[src/rtl/monster_ctrl.sv]
// Monster controller: button edge detect, jump height sequencer, barrier collision
// detection, READY/RUN/OVER game state and a saturating 4-digit BCD score.
module monster_ctrl #(
    parameter int MONSTER_COL = 6,
    parameter int AIR_TICKS   = 2
) (
    input  logic        clk,
    input  logic        rst,
    input  logic        tick,
    input  logic [7:0]  barrier,
    input  logic        jump_btn,
    output logic [1:0]  monster_h,
    output logic        running,
    output logic        game_over,
    output logic        hit,
    output logic [15:0] score,
    output logic [3:0]  state_dbg
);

    typedef enum logic [1:0] {
        G_READY = 2'd0,
        G_RUN   = 2'd1,
        G_OVER  = 2'd2
    } game_t;

    typedef enum logic [1:0] {
        J_GROUND = 2'd0,
        J_RISE   = 2'd1,
        J_PEAK   = 2'd2,
        J_FALL   = 2'd3
    } jump_t;

    localparam logic [3:0] AIR_LAST = 4'(AIR_TICKS - 1);

    game_t       game_q, game_d;
    jump_t       jstate_q, jstate_d;
    logic [1:0]  h_q, h_d;
    logic [3:0]  air_cnt_q, air_cnt_d;
    logic        req_q, req_d;
    logic        hit_q, hit_d;
    logic [15:0] score_q, score_d;
    logic        jump_q;
    logic        running_q, game_over_q;

    logic press;
    logic bar_bit;
    logic collide;
    logic clear;
    logic unused_bar;

    assign press   = jump_btn & ~jump_q;
    assign bar_bit = barrier[MONSTER_COL];
    assign collide = tick & bar_bit & (h_q == 2'd0);
    assign clear   = tick & bar_bit & (h_q != 2'd0);

    // Only one column of the window matters to this block.
    assign unused_bar = ^barrier;

    function automatic logic [15:0] bcd_inc_sat(input logic [15:0] v);
        logic [15:0] r;
        logic        carry;
        r     = v;
        carry = 1'b1;
        if (v != 16'h9999) begin
            for (int d = 0; d < 4; d++) begin
                if (carry) begin
                    if (r[d*4 +: 4] == 4'd9) begin
                        r[d*4 +: 4] = 4'd0;
                    end else begin
                        r[d*4 +: 4] = r[d*4 +: 4] + 4'd1;
                        carry       = 1'b0;
                    end
                end
            end
        end
        return r;
    endfunction

    always_comb begin
        game_d    = game_q;
        jstate_d  = jstate_q;
        h_d       = h_q;
        air_cnt_d = air_cnt_q;
        req_d     = req_q;
        hit_d     = 1'b0;
        score_d   = score_q;

        case (game_q)
            G_READY: begin
                if (press) begin
                    game_d  = G_RUN;
                    score_d = 16'h0000;
                end
            end

            G_RUN: begin
                if (collide) begin
                    // Jump sequencer freezes; height stays where it was.
                    hit_d  = 1'b1;
                    game_d = G_OVER;
                end else begin
                    if (clear) begin
                        score_d = bcd_inc_sat(score_q);
                    end

                    if (tick) begin
                        case (jstate_q)
                            J_GROUND: begin
                                if (req_q) begin
                                    jstate_d = J_RISE;
                                    h_d      = 2'd1;
                                end
                            end
                            J_RISE: begin
                                h_d = h_q + 2'd1;
                                if (h_q == 2'd2) begin
                                    jstate_d  = J_PEAK;
                                    air_cnt_d = 4'd0;
                                end
                            end
                            J_PEAK: begin
                                if (air_cnt_q == AIR_LAST) begin
                                    jstate_d  = J_FALL;
                                    air_cnt_d = 4'd0;
                                end else begin
                                    air_cnt_d = air_cnt_q + 4'd1;
                                end
                            end
                            J_FALL: begin
                                h_d = h_q - 2'd1;
                                if (h_q == 2'd1) begin
                                    jstate_d = J_GROUND;
                                end
                            end
                            default: jstate_d = J_GROUND;
                        endcase
                    end

                    // Requests are only accepted on the ground; airborne presses are dropped.
                    if (jstate_q == J_GROUND) begin
                        if (tick && req_q) begin
                            req_d = 1'b0;
                        end else if (press) begin
                            req_d = 1'b1;
                        end
                    end
                end
            end

            G_OVER: begin
                if (press) begin
                    game_d    = G_READY;
                    jstate_d  = J_GROUND;
                    h_d       = 2'd0;
                    air_cnt_d = 4'd0;
                    req_d     = 1'b0;
                end
            end

            default: game_d = G_READY;
        endcase
    end

    always_ff @(posedge clk) begin
        if (rst) begin
            game_q      <= G_READY;
            jstate_q    <= J_GROUND;
            h_q         <= 2'd0;
            air_cnt_q   <= 4'd0;
            req_q       <= 1'b0;
            hit_q       <= 1'b0;
            score_q     <= 16'h0000;
            jump_q      <= 1'b0;
            running_q   <= 1'b0;
            game_over_q <= 1'b0;
        end else begin
            game_q      <= game_d;
            jstate_q    <= jstate_d;
            h_q         <= h_d;
            air_cnt_q   <= air_cnt_d;
            req_q       <= req_d;
            hit_q       <= hit_d;
            score_q     <= score_d;
            jump_q      <= jump_btn;
            running_q   <= (game_d == G_RUN);
            game_over_q <= (game_d == G_OVER);
        end
    end

    assign monster_h = h_q;
    assign running   = running_q;
    assign game_over = game_over_q;
    assign hit       = hit_q;
    assign score     = score_q;
    assign state_dbg = {game_q, jstate_q};

endmodule

[config.mk]
export PLATFORM = asap7
export DESIGN_NAME = monster_ctrl
export DESIGN_NICKNAME = d
export VERILOG_FILES = /design/src/rtl/monster_ctrl.sv
export SDC_FILE = /design/constraint.sdc
export NUM_CORES = 1
export LEC_CHECK = 0
export ABC_AREA = 1
export BUFFER_PORTS_ARGS = -buffer_cell BUFx2_ASAP7_75t_R
export CAP_MARGIN = 30
export CORE_MARGIN = 1
export CORE_UTILIZATION = 40
export CORNER = BC
export CTS_CLUSTER_SIZE = 40
export DETAILED_ROUTE_END_ITERATION = 7
export PLACE_DENSITY = 0.72
export SLEW_MARGIN = 0
export SYNTH_ARGS = -nofsm -noshare
export SYNTH_HDL_FRONTEND = slang
export SYNTH_SLANG_ARGS = --single-unit
[constraint.sdc]
# times in ps, capacitances in fF
create_clock -name clk -period 179 [get_ports clk]
set_clock_uncertainty 10 [all_clocks]
set_input_delay 8.95 -clock clk [delete_from_list [all_inputs] [get_ports clk]]
set_output_delay 8.95 -clock clk [all_outputs]
set_load 2 [all_outputs]
Word level (Yosys, flattened, before mapping)
Cells that the tools add are included.
{ "totals": {"register_bits": 31, "word_cells": 134, "input_bits": 12, "out_inout_bits": 25} }
{ "op_classes": {"n_bitwise": 6, "n_eq_ne": 32, "n_addsub": 7, "n_reduce_logical": 16, "muxes": 60} }
{ "ops": {"columns": ["cell", "n"], "rows": [
  ["16-bit two-way mux", 4],
  ["4-bit two-way mux", 12],
  ["16-bit case mux with 2 select lines", 1],
  ["6-bit AND reduction", 5],
  ["2-bit two-way mux", 12],
  ["1-bit two-way mux", 23],
  ["4-bit by 1-bit adder with 4-bit output, second input constant", 5],
  ["2-bit inequality test, second input constant", 10],
  ["4-bit equality test, second input constant", 4],
  ["16-bit inequality test, second input constant", 1],
  ["4-bit case mux with 2 select lines", 2],
  ["3-bit inequality test, second input constant", 5],
  ["2-bit case mux with 3 select lines", 2],
  ["2-bit equality test, second input constant", 5],
  ["5-bit AND reduction", 2],
  ["2-bit by 1-bit equality test with 1-bit output, second input constant", 4],
  ["2-bit case mux with 2 select lines", 2],
  ["2-bit case mux with 4 select lines", 1],
  ["8-bit AND reduction", 1],
  ["2-bit logical NOT", 3],
  ["2-bit nonzero test", 3],
  ["1-bit bitwise AND", 4],
  ["4-bit by 1-bit equality test with 1-bit output, second input constant", 1],
  ["4-bit by 2-bit inequality test with 1-bit output, second input constant", 1],
  ["other kinds (7)", 8]
]} }

Longest topological paths before layout
Gate-level depths: netlist of run 1.
{ "logic_depth": {"depth_word": 21, "mapped_depth": 10, "ltp_nobuf": 9} }

Worst setup path after synthesis of run 1
Ideal clock, no wire load.
{ "synth_timing": {"path_kind": "register to register", "from": "reg game_over (netlist name)", "to": "reg score_q[4], in the netlist score[4]", "arrival_time_ps": 185.4, "synth_period_minus_slack_ps": 207.0, "required_ps": 157.4, "setup_slack_ps": -28.0, "path_stages_with_launch": 10, "setup_ps": 11.6, "n_path_buf": 2, "cell_sequence": "DFFHQNx1 > INVx4 > NOR2x2 > BUFx6f > OA21x2 > INVx2 > OAI21x1 > BUFx6f > OAI21x1 > AOI21x1"} }
{ "synth_lines": {"columns": ["item", "line_no", "rtl"], "rows": [
  ["end signal: assignment", "183", "score_q <= score_d;"],
  ["end: declaration", "41", "logic [15:0] score_q, score_d;"]
]} }

Worst setup path after layout of run 1
{ "layout_timing": {"from": "reg game_q[0]", "to": "reg jstate_q[1]"} }
{ "layout_via": {"elab_chain_len": 3, "elab_cells_between_ends": 12, "cone_classes": "eq/ne (9); mux (1); reduce/logical (2)"} }
{ "layout_lines": {"columns": ["item", "line_no", "rtl"], "rows": [
  ["start: declaration", "35", "game_t game_q, game_d;"],
  ["start signal: assignment", "177", "game_q <= game_d;"],
  ["2-bit by 1-bit equality test with 1-bit output or 2-bit equality test (tied branches)", "88", "case (game_q)"],
  ["3-bit inequality test (no source line), or another cell as far along", null, null],
  ["8-bit AND reduction (no source line)", null, null],
  ["end signal: assignment", "178", "jstate_q <= jstate_d;"],
  ["end: declaration", "36", "jump_t jstate_q, jstate_d;"]
]} }
Several ways; a longest one is shown, not always the timed one.
A chain may end at the register's enable or synchronous reset.

==> results.md, run 1 <==
- Status: finished, violations left
- Failing checks: setup timing
- CTS H-tree depth: 2
- Grt M2 use: 13.06%
- Grt M3 use: 15.47%
- Min Hold Slack: 2.730 ps
- Peak VDD IR: 0.004592 V
- Post-synthesis cell count: 292
- Worst Setup EP: jstate_q[1]
- Worst-path clk slew: 22 ps
- Gate power share: 35.2%
- Starting density of the core: 41.75%
- Reg power frac: 36.0%
- #FFs+latches synth: 29
- Clock buffer depth: 2
- Adder and majority gate portion of the synthesized area: 0%
- Simple-gate share of the synthesized area: 38.04%
- Compound-gate portion of the synthesized area: 25.45%
- Pwr Density: 15,750 nW/um^2
- Die Ht: 11.24 um
- Die width: 11.24 um
- F_max: 5.348 GHz
- Worst hold path type: input port to flip-flop
- 1st-iter DRT viols: 24
- Sw frac: 33.33%
- Syn Std Cell Area: 34.15 sq um
- Routability cong.: 0.5510
- Worst r2r path cells: 10
- R2R setup slack: -8 ps
- Part of the Yosys area used for sequential elements: 24.77%
- Row cnt: 33
- Area delta synth->final: 34.16%
- Max-capacitance violation count: 0
- Core Area: 81.79 sq um
- Grt M4 use: 2.356%
- Clock buffer count from CTS: 5
- Post-route ant nets: 0
- Setup ws final: -7.983 ps
- DR WL M4: 55 um
- Number of global-route vias before repair: 2,669
- Sequential cell area: 8.471 sq um
- Clock power frac: 28.9%
- IO buf count: 29
- Critical Path Source: game_q[0]
- Combinational family with the most area after synthesis: simple AND/OR/NAND/NOR gates
- Synth warn: 1
- Required time of the critical path: 196 ps
- Filler Cell Count: 446
- Vias per Instance: 5.833
- Max_slew headroom: 84.95%
- TritonRoute pass-1 iters: 5
- Avg WL per Cell: 1.463 um
- Total wire length: 664 um
- Post-synth top area share: 24.77%
- Critical path class: flip-flop to flip-flop
- Die Area: 126.3 sq um
- Setup TNS: -124.0 ps
- Gr busiest metal: M3
- Worst-skew pair later-pin latency: 37 ps
- CTS tree: done
- CP peak stage delay: 42 ps
- Final Slew Violations: 0
- Cell taking the most area after synthesis: DFFHQNx1
- CP Cell Sequence: BUFx3 > NOR2x2 > BUFx6f > NAND2x2 > BUFx3 > OAI21x1 > INVx1 > NAND2x1 > OAI21x1 > AOI21x1
- Synth unique cells: 26
- Net Switching: 0.2405 mW
- Overall routing resource usage: 6.814%
- Share of cells above drive strength 1: 44.07%
- Final Hold Vio Count: 0
- Crit-path slowest cell: DFFHQNx1
- # clock sinks: 29
- DRC violation count after routing: 0
- # diodes: 0
- P_leak: 33.35 nW
- RSZ-0062 raised after global routing: true
- Endpoint class of the critical path: flip-flop
- Post-Syn Area per Cell: 0.1169 sq um
- Gr ovfl total: 0
- Min Tclk post-route: 187.0 ps
- Global-route wire length before repair: 1104 um
- Clock Tree Root: BUFx2
- Worst r2r src: game_q[0]
- Placement Setup Slack: -14.73 ps
- Area of the multi-input gates: 23.42 sq um
- Fin crit share: 104.5%
- Via count: 2,648
- Slew @ Worst Pin: 48.15 ps
- Post-synth net total: 304
- Fraction of registers with async set/reset: 0%
- R2r endpoint: jstate_q[1]
- Xor and xnor area share after synthesis: 2.348%
- CP startpoint kind: flip-flop
- Ys flop type: DFFHQNx1
- Power Internal: 0.4811 mW
- Layout Nets: 399
- # setup viols final: 24
- IO Pins: 37
- HPWL Detailed: 531.4 um
- CP Max Fanout: 6
- Largest net degree at the start of global routing: 16
- Area contributors post-synth: DFFHQNx1 (25%), AOI21x1 (10%), NAND2x1 (9.7%)
- Critical path arrival: 204 ps
- M2 wire length: 226 um
- M3 wire len: 363 um
-- worst min path at each step --
| stage | from | to | slack (ps) | cells past startpoint |
|---|---|---|---|---|
| floorplan | jump_btn | jump_q | 1 | 1 |
| global placement | jump_btn | jump_q | 14 | 2 |
| detailed placement | jump_btn | jump_q | 15 | 2 |
| CTS | rst | score[2] | 2 | 4 |
| global route | rst | score[3] | 3 | 4 |
| finish | rst | score[2] | 3 | 4 |
-- stage by stage --
step	power [mW]	utilization (%)	std cells	area [sq um]
after floorplan	0.4339	-	292	34.42
after global placement	0.4922	51.46	425	42.09
after detailed placement	0.4937	51.46	425	42.09
after CTS	0.7145	55.01	448	44.99
after global routing	0.7436	56.01	454	45.81
final	0.7216	56.01	454	45.81
-- registers in the layout (all words and copies together), names as in the netlist --
signal and flops:
hit 1, jump_q 1, game_q 1, score 16
game_over 1, req_q 1, jstate_q 2, air_cnt_q 4
monster_h 2
-- worst max-delay path, delay by kind of cell (launching register included) --
family / cells / cell delay [ps]
compound gates: 3 / 31
buf+inv: 4 / 57
simple gates: 3 / 35
flops: 1 / 42
-- layer usage --
layer	vias to the layer above	part of all wire [%]
M1	1121	-
M2	1398	34
M3	104	55
M4	25	8.3
M5	0	2.9
M6	0	0
M7	-	0
-- power groups by stage --
stage | registers [mW] | clock network (mW) | logic [mW]
floorplan | 0.272 | 0 | 0.162
global placement | 0.270 | 0 | 0.222
detailed placement | 0.270 | 0 | 0.224
CTS | 0.260 | 0.212 | 0.242
global route | 0.260 | 0.221 | 0.263
finish | 0.260 | 0.208 | 0.254
-- cell usage in the layout, fill, tap and decap left out, drive strengths merged --
master	instances
BUF	107
INV	45
NAND2	41
NOR2	31
AOI21	30
DFFHQN	29
OAI21	28
NAND3	20
AND2	19
OA21	9
AND3	9
AO21	8
NOR3	4
XOR2	4
AOI211	1
OA211	1
XNOR2	1
AND4	1
-- cells by family after synthesis --
group           Yosys count
simple gates            125
flops                    29
buf+inv                  56
compound gates           77
xor+xnor                  5
-- layout make-up --
cell class,instances,area share (%)
Multi-Input combinational cell,207,51.11
Timing Repair Buffer,99,19.45
Sequential cell,29,18.49
Inverter,45,4.774
Tap cell,66,4.201
Clock buffer,8,1.973
-- what timing repair did --
action	in CTS	in global routing
pin swaps	17	11
endpoints found under the setup margin	25	25
setup buffers	7	6
hold endpoints to repair	13	0
gates cloned	0	0
hold buffers	8	0
gates resized for setup	14	6
-- cells in the mapped netlist, types with 4 or more instances --
cell      instances
INVx1            37
NAND2x1          38
AND3x1            9
XOR2x2            4
OA21x2            9
INVx2             6
DFFHQNx1         29
BUFx2             7
NOR3x1            4
OAI21x1          28
NAND3x1          20
AOI21x1          30
AO21x1            7
AND2x2           19
NOR2x1           29
(Power assumes the default switching activity.)
==> inputs of run 2 (changes only) <==
--- a/config.mk
+++ b/config.mk
@@ -5,7 +5,6 @@
 export SDC_FILE = /design/constraint.sdc
 export NUM_CORES = 1
 export LEC_CHECK = 0
-export ABC_AREA = 1
 export BUFFER_PORTS_ARGS = -buffer_cell BUFx2_ASAP7_75t_R
 export CAP_MARGIN = 30
 export CORE_MARGIN = 1
@@ -13,7 +12,7 @@
 export CORNER = BC
 export CTS_CLUSTER_SIZE = 40
 export DETAILED_ROUTE_END_ITERATION = 7
-export PLACE_DENSITY = 0.72
+export PLACE_DENSITY = 0.73
 export SLEW_MARGIN = 0
 export SYNTH_ARGS = -nofsm -noshare
 export SYNTH_HDL_FRONTEND = slang
==> constraint.sdc (replaced) <==
# times in ps, capacitances in fF
create_clock -name clk -period 166 [get_ports clk]
set_clock_uncertainty 10 [all_clocks]
set_input_delay 8.3 -clock clk [delete_from_list [all_inputs] [get_ports clk]]
set_output_delay 8.3 -clock clk [all_outputs]
set_load 2 [all_outputs]
==> run 2 against run 1 <==
  * The run still ends with setup timing unresolved
  * Register-to-register slack got worse by 32 ps
  * Non-clock buffer count grew 14
  * Synthesized cell count decreased by 20%
  * Fmax fell by 9.2%
  * Setup slack worse by 32 ps
  * First-iteration DRC count grew 58%
  * Via count decreased by 4.6%
  * Final cell count is 12% lower
  * Cell area shrank 15%
  * Sequential cell count unchanged
  * Highest routed layer unchanged
==> results.md, run 2 <==
- Status: finished, violations left (unchanged)
- Failing checks: setup timing (unchanged)
- Gr ovfl total: 0 (unchanged)
- Die Ht: 10.29 um (was 11.24 um)
- Starting density of the core: 41.11% (was 41.75%)
- Final instance area: 38.86 sq um (was 45.81 sq um)
- Layout Nets: 350 (was 399)
- Setup ws final: -40.03 ps (was -7.983 ps)
- CTS H-tree depth: 2 (unchanged)
- Avg WL per Cell: 1.588 um (was 1.463 um)
- Most frequent cells in the layout: BUFx3 (70), BUFx2 (39), DFFHQNx1 (27) (was BUFx3 (47), BUFx2 (43), INVx1 (36))
- CTS tree: done (unchanged)
- Row cnt: 30 (was 33)
- Core Area: 66.92 sq um (was 81.79 sq um)
- Die Area: 105.9 sq um (was 126.3 sq um)
- Largest net degree at the start of global routing: 16 (unchanged)
- TritonRoute pass-1 iters: 4 (was 5)
- Slew @ Worst Pin: 60.15 ps (was 48.15 ps)
- Peak VDD IR: 0.004103 V (was 0.004592 V)
- Commonest non-fill, non-tap cell in the layout: BUFx3 (unchanged)
- Max-capacitance violation count: 0 (unchanged)
- Via count: 2,527 (was 2,648)
- Bufs and invs on worst path: 1 (was 4)
- Crit-path slowest cell: OR5x1 (was DFFHQNx1)
- Worst-skew pair later-pin latency: 37 ps (about the same)
- Syn Std Cell Area: 27.51 sq um (was 34.15 sq um)
- DRC violation count after routing: 0 (unchanged)
- Clock buffer count from CTS: 5 (unchanged)
- Worst-path clk slew: 22 ps (about the same)
- # clock sinks: 29 (unchanged)
- IO Pins: 37 (unchanged)
- Overall routing resource usage: 7.379% (was 6.814%)
- Synth unique cells: 31 (was 26)
- Worst r2r src: score[14] (was game_q[0])
- Post-Place Cell Area: 36.74 sq um (was 42.09 sq um)
- #FFs+latches synth: 29 (unchanged)
- Min Tclk post-route: 206.0 ps (was 187.0 ps)
- R2R setup slack: -40 ps (was -8 ps)
- CP peak stage delay: 43 ps (was 42 ps)
- Final instance count without filler cells: 398 (was 454)
- Critical Path Source: score[14] (was game_q[0])
- Max_slew headroom: 81.20% (was 84.95%)
- Fraction of registers with async set/reset: 0% (unchanged)
- Post-synthesis cell count: 235 (was 292)
- Endpoint class of the critical path: flip-flop (unchanged)
- HPWL Detailed: 490.8 um (was 531.4 um)
- Die width: 10.29 um (was 11.24 um)
- Placement Setup Slack: -46.63 ps (was -14.73 ps)
- Final Hold Vio Count: 0 (unchanged)
- P_leak: 29.58 nW (was 33.35 nW)
- Worst hold path type: input port to flip-flop (unchanged)
- CP Max Fanout: 15 (was 6)
- Clock buffer depth: 2 (unchanged)
- Cell taking the most area after synthesis: DFFHQNx1 (unchanged)
- Global-route wire length before repair: 1052 um (was 1104 um)
- Dpl cells: 377 (was 425)
- # setup viols final: 24 (unchanged)
- Critical path arrival: 231 ps (was 204 ps)
- Crit-path leading delay family: simple AND/OR/NAND/NOR gates (was buffers and inverters)
- M3 wire len: 337 um (was 363 um)
- Most frequent cell after synthesis: DFFHQNx1 (was NAND2x1)
- 1st-iter DRT viols: 38 (was 24)
- Part of the Yosys area used for sequential elements: 30.74% (was 24.77%)
- Required time of the critical path: 191 ps (was 196 ps)
- Share of cells above drive strength 1: 51.48% (was 44.07%)
- IO buf count: 29 (unchanged)
- Design Power: 0.6430 mW (was 0.7216 mW)
- Top cells by count, synth: DFFHQNx1 (29), INVx1 (26), AO21x1 (15), AOI21x1 (15) (was NAND2x1 (38), INVx1 (37), AOI21x1 (30))
- Routability cong.: 0.5591 (was 0.5510)
- Post-synth net total: 247 (was 304)
- Synth warn: 1 (unchanged)
- Post-Syn Area per Cell: 0.1171 sq um (was 0.1169 sq um)
- Critical path class: flip-flop to flip-flop (unchanged)
- Post-route ant nets: 0 (unchanged)
- Ys flop type: DFFHQNx1 (unchanged)
- Max reg flops: 16 (unchanged)
- Final Util: 58.06% (was 56.01%)
- M2 wire length: 223 um (was 226 um)
- Vias per Instance: 6.349 (was 5.833)
- DR WL M4: 60 um (was 55 um)
- Area delta synth->final: 41.23% (was 34.16%)
- Setup TNS: -755.0 ps (was -124.0 ps)
- Clock Tree Root: BUFx2 (unchanged)
- # diodes: 0 (unchanged)
- CP startpoint kind: flip-flop (unchanged)
- Post-synth top area share: 30.74% (was 24.77%)
- F_max: 4.854 GHz (was 5.348 GHz)
- Number of global-route vias before repair: 2,517 (was 2,669)
- CP Cell Sequence: INVx1 > OR4x1 > OR5x1 > AND2x4 > AND5x1 > AO221x1 (was BUFx3 > NOR2x2 > BUFx6f > NAND2x2 > BUFx3 > OAI21x1 > INVx1 > NAND2x1 > OAI21x1 > AOI21x1)
- Final Slew Violations: 0 (unchanged)
- Fin crit share: 124.1% (was 104.5%)
- Min Hold Slack: 3.407 ps (was 2.730 ps)
- RSZ-0062 raised after global routing: true (unchanged)
- Area contributors post-synth: DFFHQNx1 (31%), AOI21x1 (6.4%), OA21x2 (5.2%) (was DFFHQNx1 (25%), AOI21x1 (10%), NAND2x1 (9.7%))
- Total wire length: 632 um (was 664 um)
- Pwr Density: 16,550 nW/um^2 (was 15,750 nW/um^2)
- Hold path start: rst (unchanged)
[run 2: cells by family after synthesis]
logic type / after synthesis / synth area share, %
and+or+nand+nor: 87 / 30.42
buffers and inverters: 51 / 11.18
xor gates and xnor gates: 2 / 1.166
AOI/OAI and AO/OA: 66 / 26.50
DFF: 29 / 30.74
[run 2: final cells by class]
type	count	area, sq um
Inverter	34	1.779
Timing Repair Buffer	113	9.958
Fill cell	356	28.07
Tap cell	60	1.750
Multi-Input combinational cell	155	16.33
Sequential cell	29	8.486
Clock buffer	7	0.5540
[run 2: worst paths after layout]
kind              endpoint  depth (start not counted)
setup / recovery  score[2]                          6
hold / removal    score[3]                          4
setup reg to reg  score[2]                          6
hold reg to reg   score[3]                          2
[run 2: layer usage]
layer	track usage (%)	part of all wire, %
M4	2.320	9.5
M5	1.363	1.7
M2	15.05	35
M7	0	0
M3	16.63	53
M6	0	0
[run 2: power breakdown]
group          total [mW]  switching [mW]  internal (mW)
sequential          0.277         0.00539          0.271
clock               0.155          0.0925         0.0627
combinational       0.211           0.101          0.110
total               0.643           0.199          0.444
[run 2: repair_timing]
action                                  CTS  global route
hold buffers                              5             0
endpoints found under the hold margin    11             0
pin swaps                                13             3
setup buffers                             7             2
cloned                                    0             0
endpoints found under the setup margin   24            26
resized for setup                         2             7
[run 2: tightest hold or removal path: cells and delay by family]
kind            cells  cell delay [ps]
buf+inv             3               47
compound gates      1                6
==> inputs of run 3 (changes only) <==
--- a/config.mk
+++ b/config.mk
@@ -12,6 +12,7 @@
 export CORNER = BC
 export CTS_CLUSTER_SIZE = 40
 export DETAILED_ROUTE_END_ITERATION = 7
+export HOLD_SLACK_MARGIN = 12.0
 export PLACE_DENSITY = 0.73
 export SLEW_MARGIN = 0
 export SYNTH_ARGS = -nofsm -noshare
==> run 3 against run 2 <==
  * The run still ends with setup timing unresolved
  * Sequential share of layout area down 0.12 points
  * Sequential power about the same
  * Core utilization up 0.33 points
  * Register-to-register slack about the same
  * Combinational power about the same
  * Total power up 0.45%
  * Final cell count up 0.75%
  * Sequential cell count unchanged
  * Clock-buffer cell count unchanged
  * Setup slack worse by 0.11 ps
  * First-iteration DRC count down 37%
  * Global-route usage about the same
  * Critical endpoint unchanged
==> results.md, run 3 (synthesis results as in run 2) <==
- F_max: 4.851 GHz (was 4.854 GHz)
- Routability cong.: 0.5591 (unchanged)
- Endpoint class of the critical path: flip-flop (unchanged)
- CTS H-tree depth: 2 (unchanged)
- Design Power: 0.6459 mW (was 0.6430 mW)
- IO buf count: 29 (unchanged)
- # clock sinks: 29 (unchanged)
- Gate power share: 32.9% (was 32.8%)
- Required time of the critical path: 191 ps (about the same)
- Vias per Instance: 6.436 (was 6.349)
- Pwr Density: 16,530 nW/um^2 (was 16,550 nW/um^2)
- Avg WL per Cell: 1.596 um (was 1.588 um)
- Failing checks: setup timing (unchanged)
- Final Slew Violations: 0 (unchanged)
- Worst r2r src: score[14] (unchanged)
- # setup viols final: 24 (unchanged)
- Share of cells above drive strength 1: 51.91% (was 51.48%)
- R2R setup slack: -40 ps (about the same)
- IO Pins: 37 (unchanged)
- Critical Path Source: score[14] (unchanged)
- Slew @ Worst Pin: 59.20 ps (was 60.15 ps)
- Commonest non-fill, non-tap cell in the layout: BUFx3 (unchanged)
- Peak VDD IR: 0.004131 V (was 0.004103 V)
- Worst Setup EP: score[2] (unchanged)
- Die Area: 105.9 sq um (unchanged)
- 1st-iter DRT viols: 24 (was 38)
- DRC violation count after routing: 0 (unchanged)
- CP Max Fanout: 15 (unchanged)
- Critical path arrival: 232 ps (was 231 ps)
- Number of global-route vias before repair: 2,514 (was 2,517)
- R2r endpoint: score[2] (unchanged)
- Clock power frac: 24.2% (was 24.1%)
- Final Hold Vio Count: 0 (unchanged)
- P_leak: 29.71 nW (was 29.58 nW)
- Area delta synth->final: 42.03% (was 41.23%)
- Critical path class: flip-flop to flip-flop (unchanged)
- Overall routing resource usage: 7.405% (was 7.379%)
- Dpl cells: 377 (unchanged)
- Clock buffer depth: 2 (unchanged)
- Core Area: 66.92 sq um (unchanged)
- Setup ws final: -40.14 ps (was -40.03 ps)
- Worst hold path type: input port to flip-flop (unchanged)
- Worst-skew pair later-pin latency: 37 ps (about the same)
- HPWL Detailed: 490.8 um (unchanged)
- Clock buffer count from CTS: 5 (unchanged)
- Global-route wire length before repair: 1056 um (was 1052 um)
- Min Tclk post-route: 206.1 ps (was 206.0 ps)
- Sw frac: 31.09% (was 30.95%)
- Post-route ant nets: 0 (unchanged)
- Die Ht: 10.29 um (unchanged)
- Status: finished, violations left (unchanged)
- Max reg flops: 16 (unchanged)
- Gr ovfl total: 0 (unchanged)
- Max_slew headroom: 81.50% (was 81.20%)
- CP startpoint kind: flip-flop (unchanged)
- Total wire length: 640 um (was 632 um)
- Clock Tree Root: BUFx2 (unchanged)
- Reg power frac: 42.8% (was 43.0%)
- Fin crit share: 124.2% (was 124.1%)
- Post-Place Cell Area: 36.74 sq um (unchanged)
- Final instance area: 39.07 sq um (was 38.86 sq um)
- Worst r2r path cells: 6 (unchanged)
- Row cnt: 30 (unchanged)
- Final instance count without filler cells: 401 (was 398)
- # diodes: 0 (unchanged)
- CTS tree: done (unchanged)
- TritonRoute pass-1 iters: 4 (unchanged)
- Placement Setup Slack: -46.63 ps (unchanged)
- Layout Nets: 353 (was 350)
- RSZ-0062 raised after global routing: true (unchanged)
- Power Internal: 0.4451 mW (was 0.4440 mW)
- Net Switching: 0.2008 mW (was 0.1990 mW)
- Worst-path clk slew: 23 ps (was 22 ps)
- Largest net degree at the start of global routing: 16 (unchanged)
- Max-capacitance violation count: 0 (unchanged)
- Starting density of the core: 41.11% (unchanged)
- Most frequent cells in the layout: BUFx3 (70), BUFx2 (42), DFFHQNx1 (27) (was BUFx3 (70), BUFx2 (39), DFFHQNx1 (27))
- Via count: 2,581 (was 2,527)
- Die width: 10.29 um (unchanged)
==> run 3: layout make-up <==
cell class	instances	area, sq um
Fill cell	355	27.85
Tap cell	60	1.750
Sequential cell	29	8.486
Multi-Input combinational cell	155	16.33
Timing Repair Buffer	116	10.18
Clock buffer	7	0.5540
Inverter	34	1.779
==> run 3: power groups by stage <==
stage	sequential [mW]	combinational [mW]	clock, mW
3_5_place_dp	0.288	0.187	0
4_1_cts	0.277	0.209	0.157
5_1_grt	0.277	0.220	0.164
3_3_place_gp	0.287	0.186	0
2_1_floorplan	0.286	0.144	0
6_report	0.277	0.213	0.157
==> run 3: worst min-delay path by stage <==
stage,cells after the start,from,endpoint
after floorplan,1,jump_btn,jump_q
after global placement,2,jump_btn,jump_q
after detailed placement,2,jump_btn,jump_q
after CTS,5,barrier[6],hit
after global routing,5,barrier[6],hit
final,5,barrier[6],hit
==> run 3: per-stage QoR <==
stage / setup TNS, ps / hold slack (ps) / util (%)
finish: -765.7 / 13.46 / 58.39
global placement: -786.6 / 14.11 / 54.90
detailed placement: -840.0 / 14.67 / 54.90
floorplan: -1014 / 1.262 / -
CTS: -744.0 / 12.74 / 57.91
global route: -851.2 / 12.09 / 58.39
==> run 3: layer usage <==
metal | wire length (um) | vias up | GRT usage [%]
M1 | - | 1048 | -
M2 | 224 | 1346 | 15.08
M3 | 345 | 167 | 16.81
M4 | 59 | 20 | 2.208
M5 | 11 | 0 | 1.363
M6 | 0 | 0 | 0
M7 | 0 | - | 0
==> run 3: repair_timing <==
action / 4_1_cts / 5_1_grt
setup buffers: 7 / 2
endpoints found under the setup margin: 24 / 26
pin swaps: 13 / 5
gates resized for setup: 2 / 7
endpoints found under the hold margin: 16 / 0
hold buffers: 8 / 0
==> run 3: critical path, stage by stage (launching register included) <==
cell and delay, ps:
DFFHQNx1 42, INVx1 10, OR4x1 30, OR5x1 43, AND2x4 26, AND5x1 22, AO221x1 22
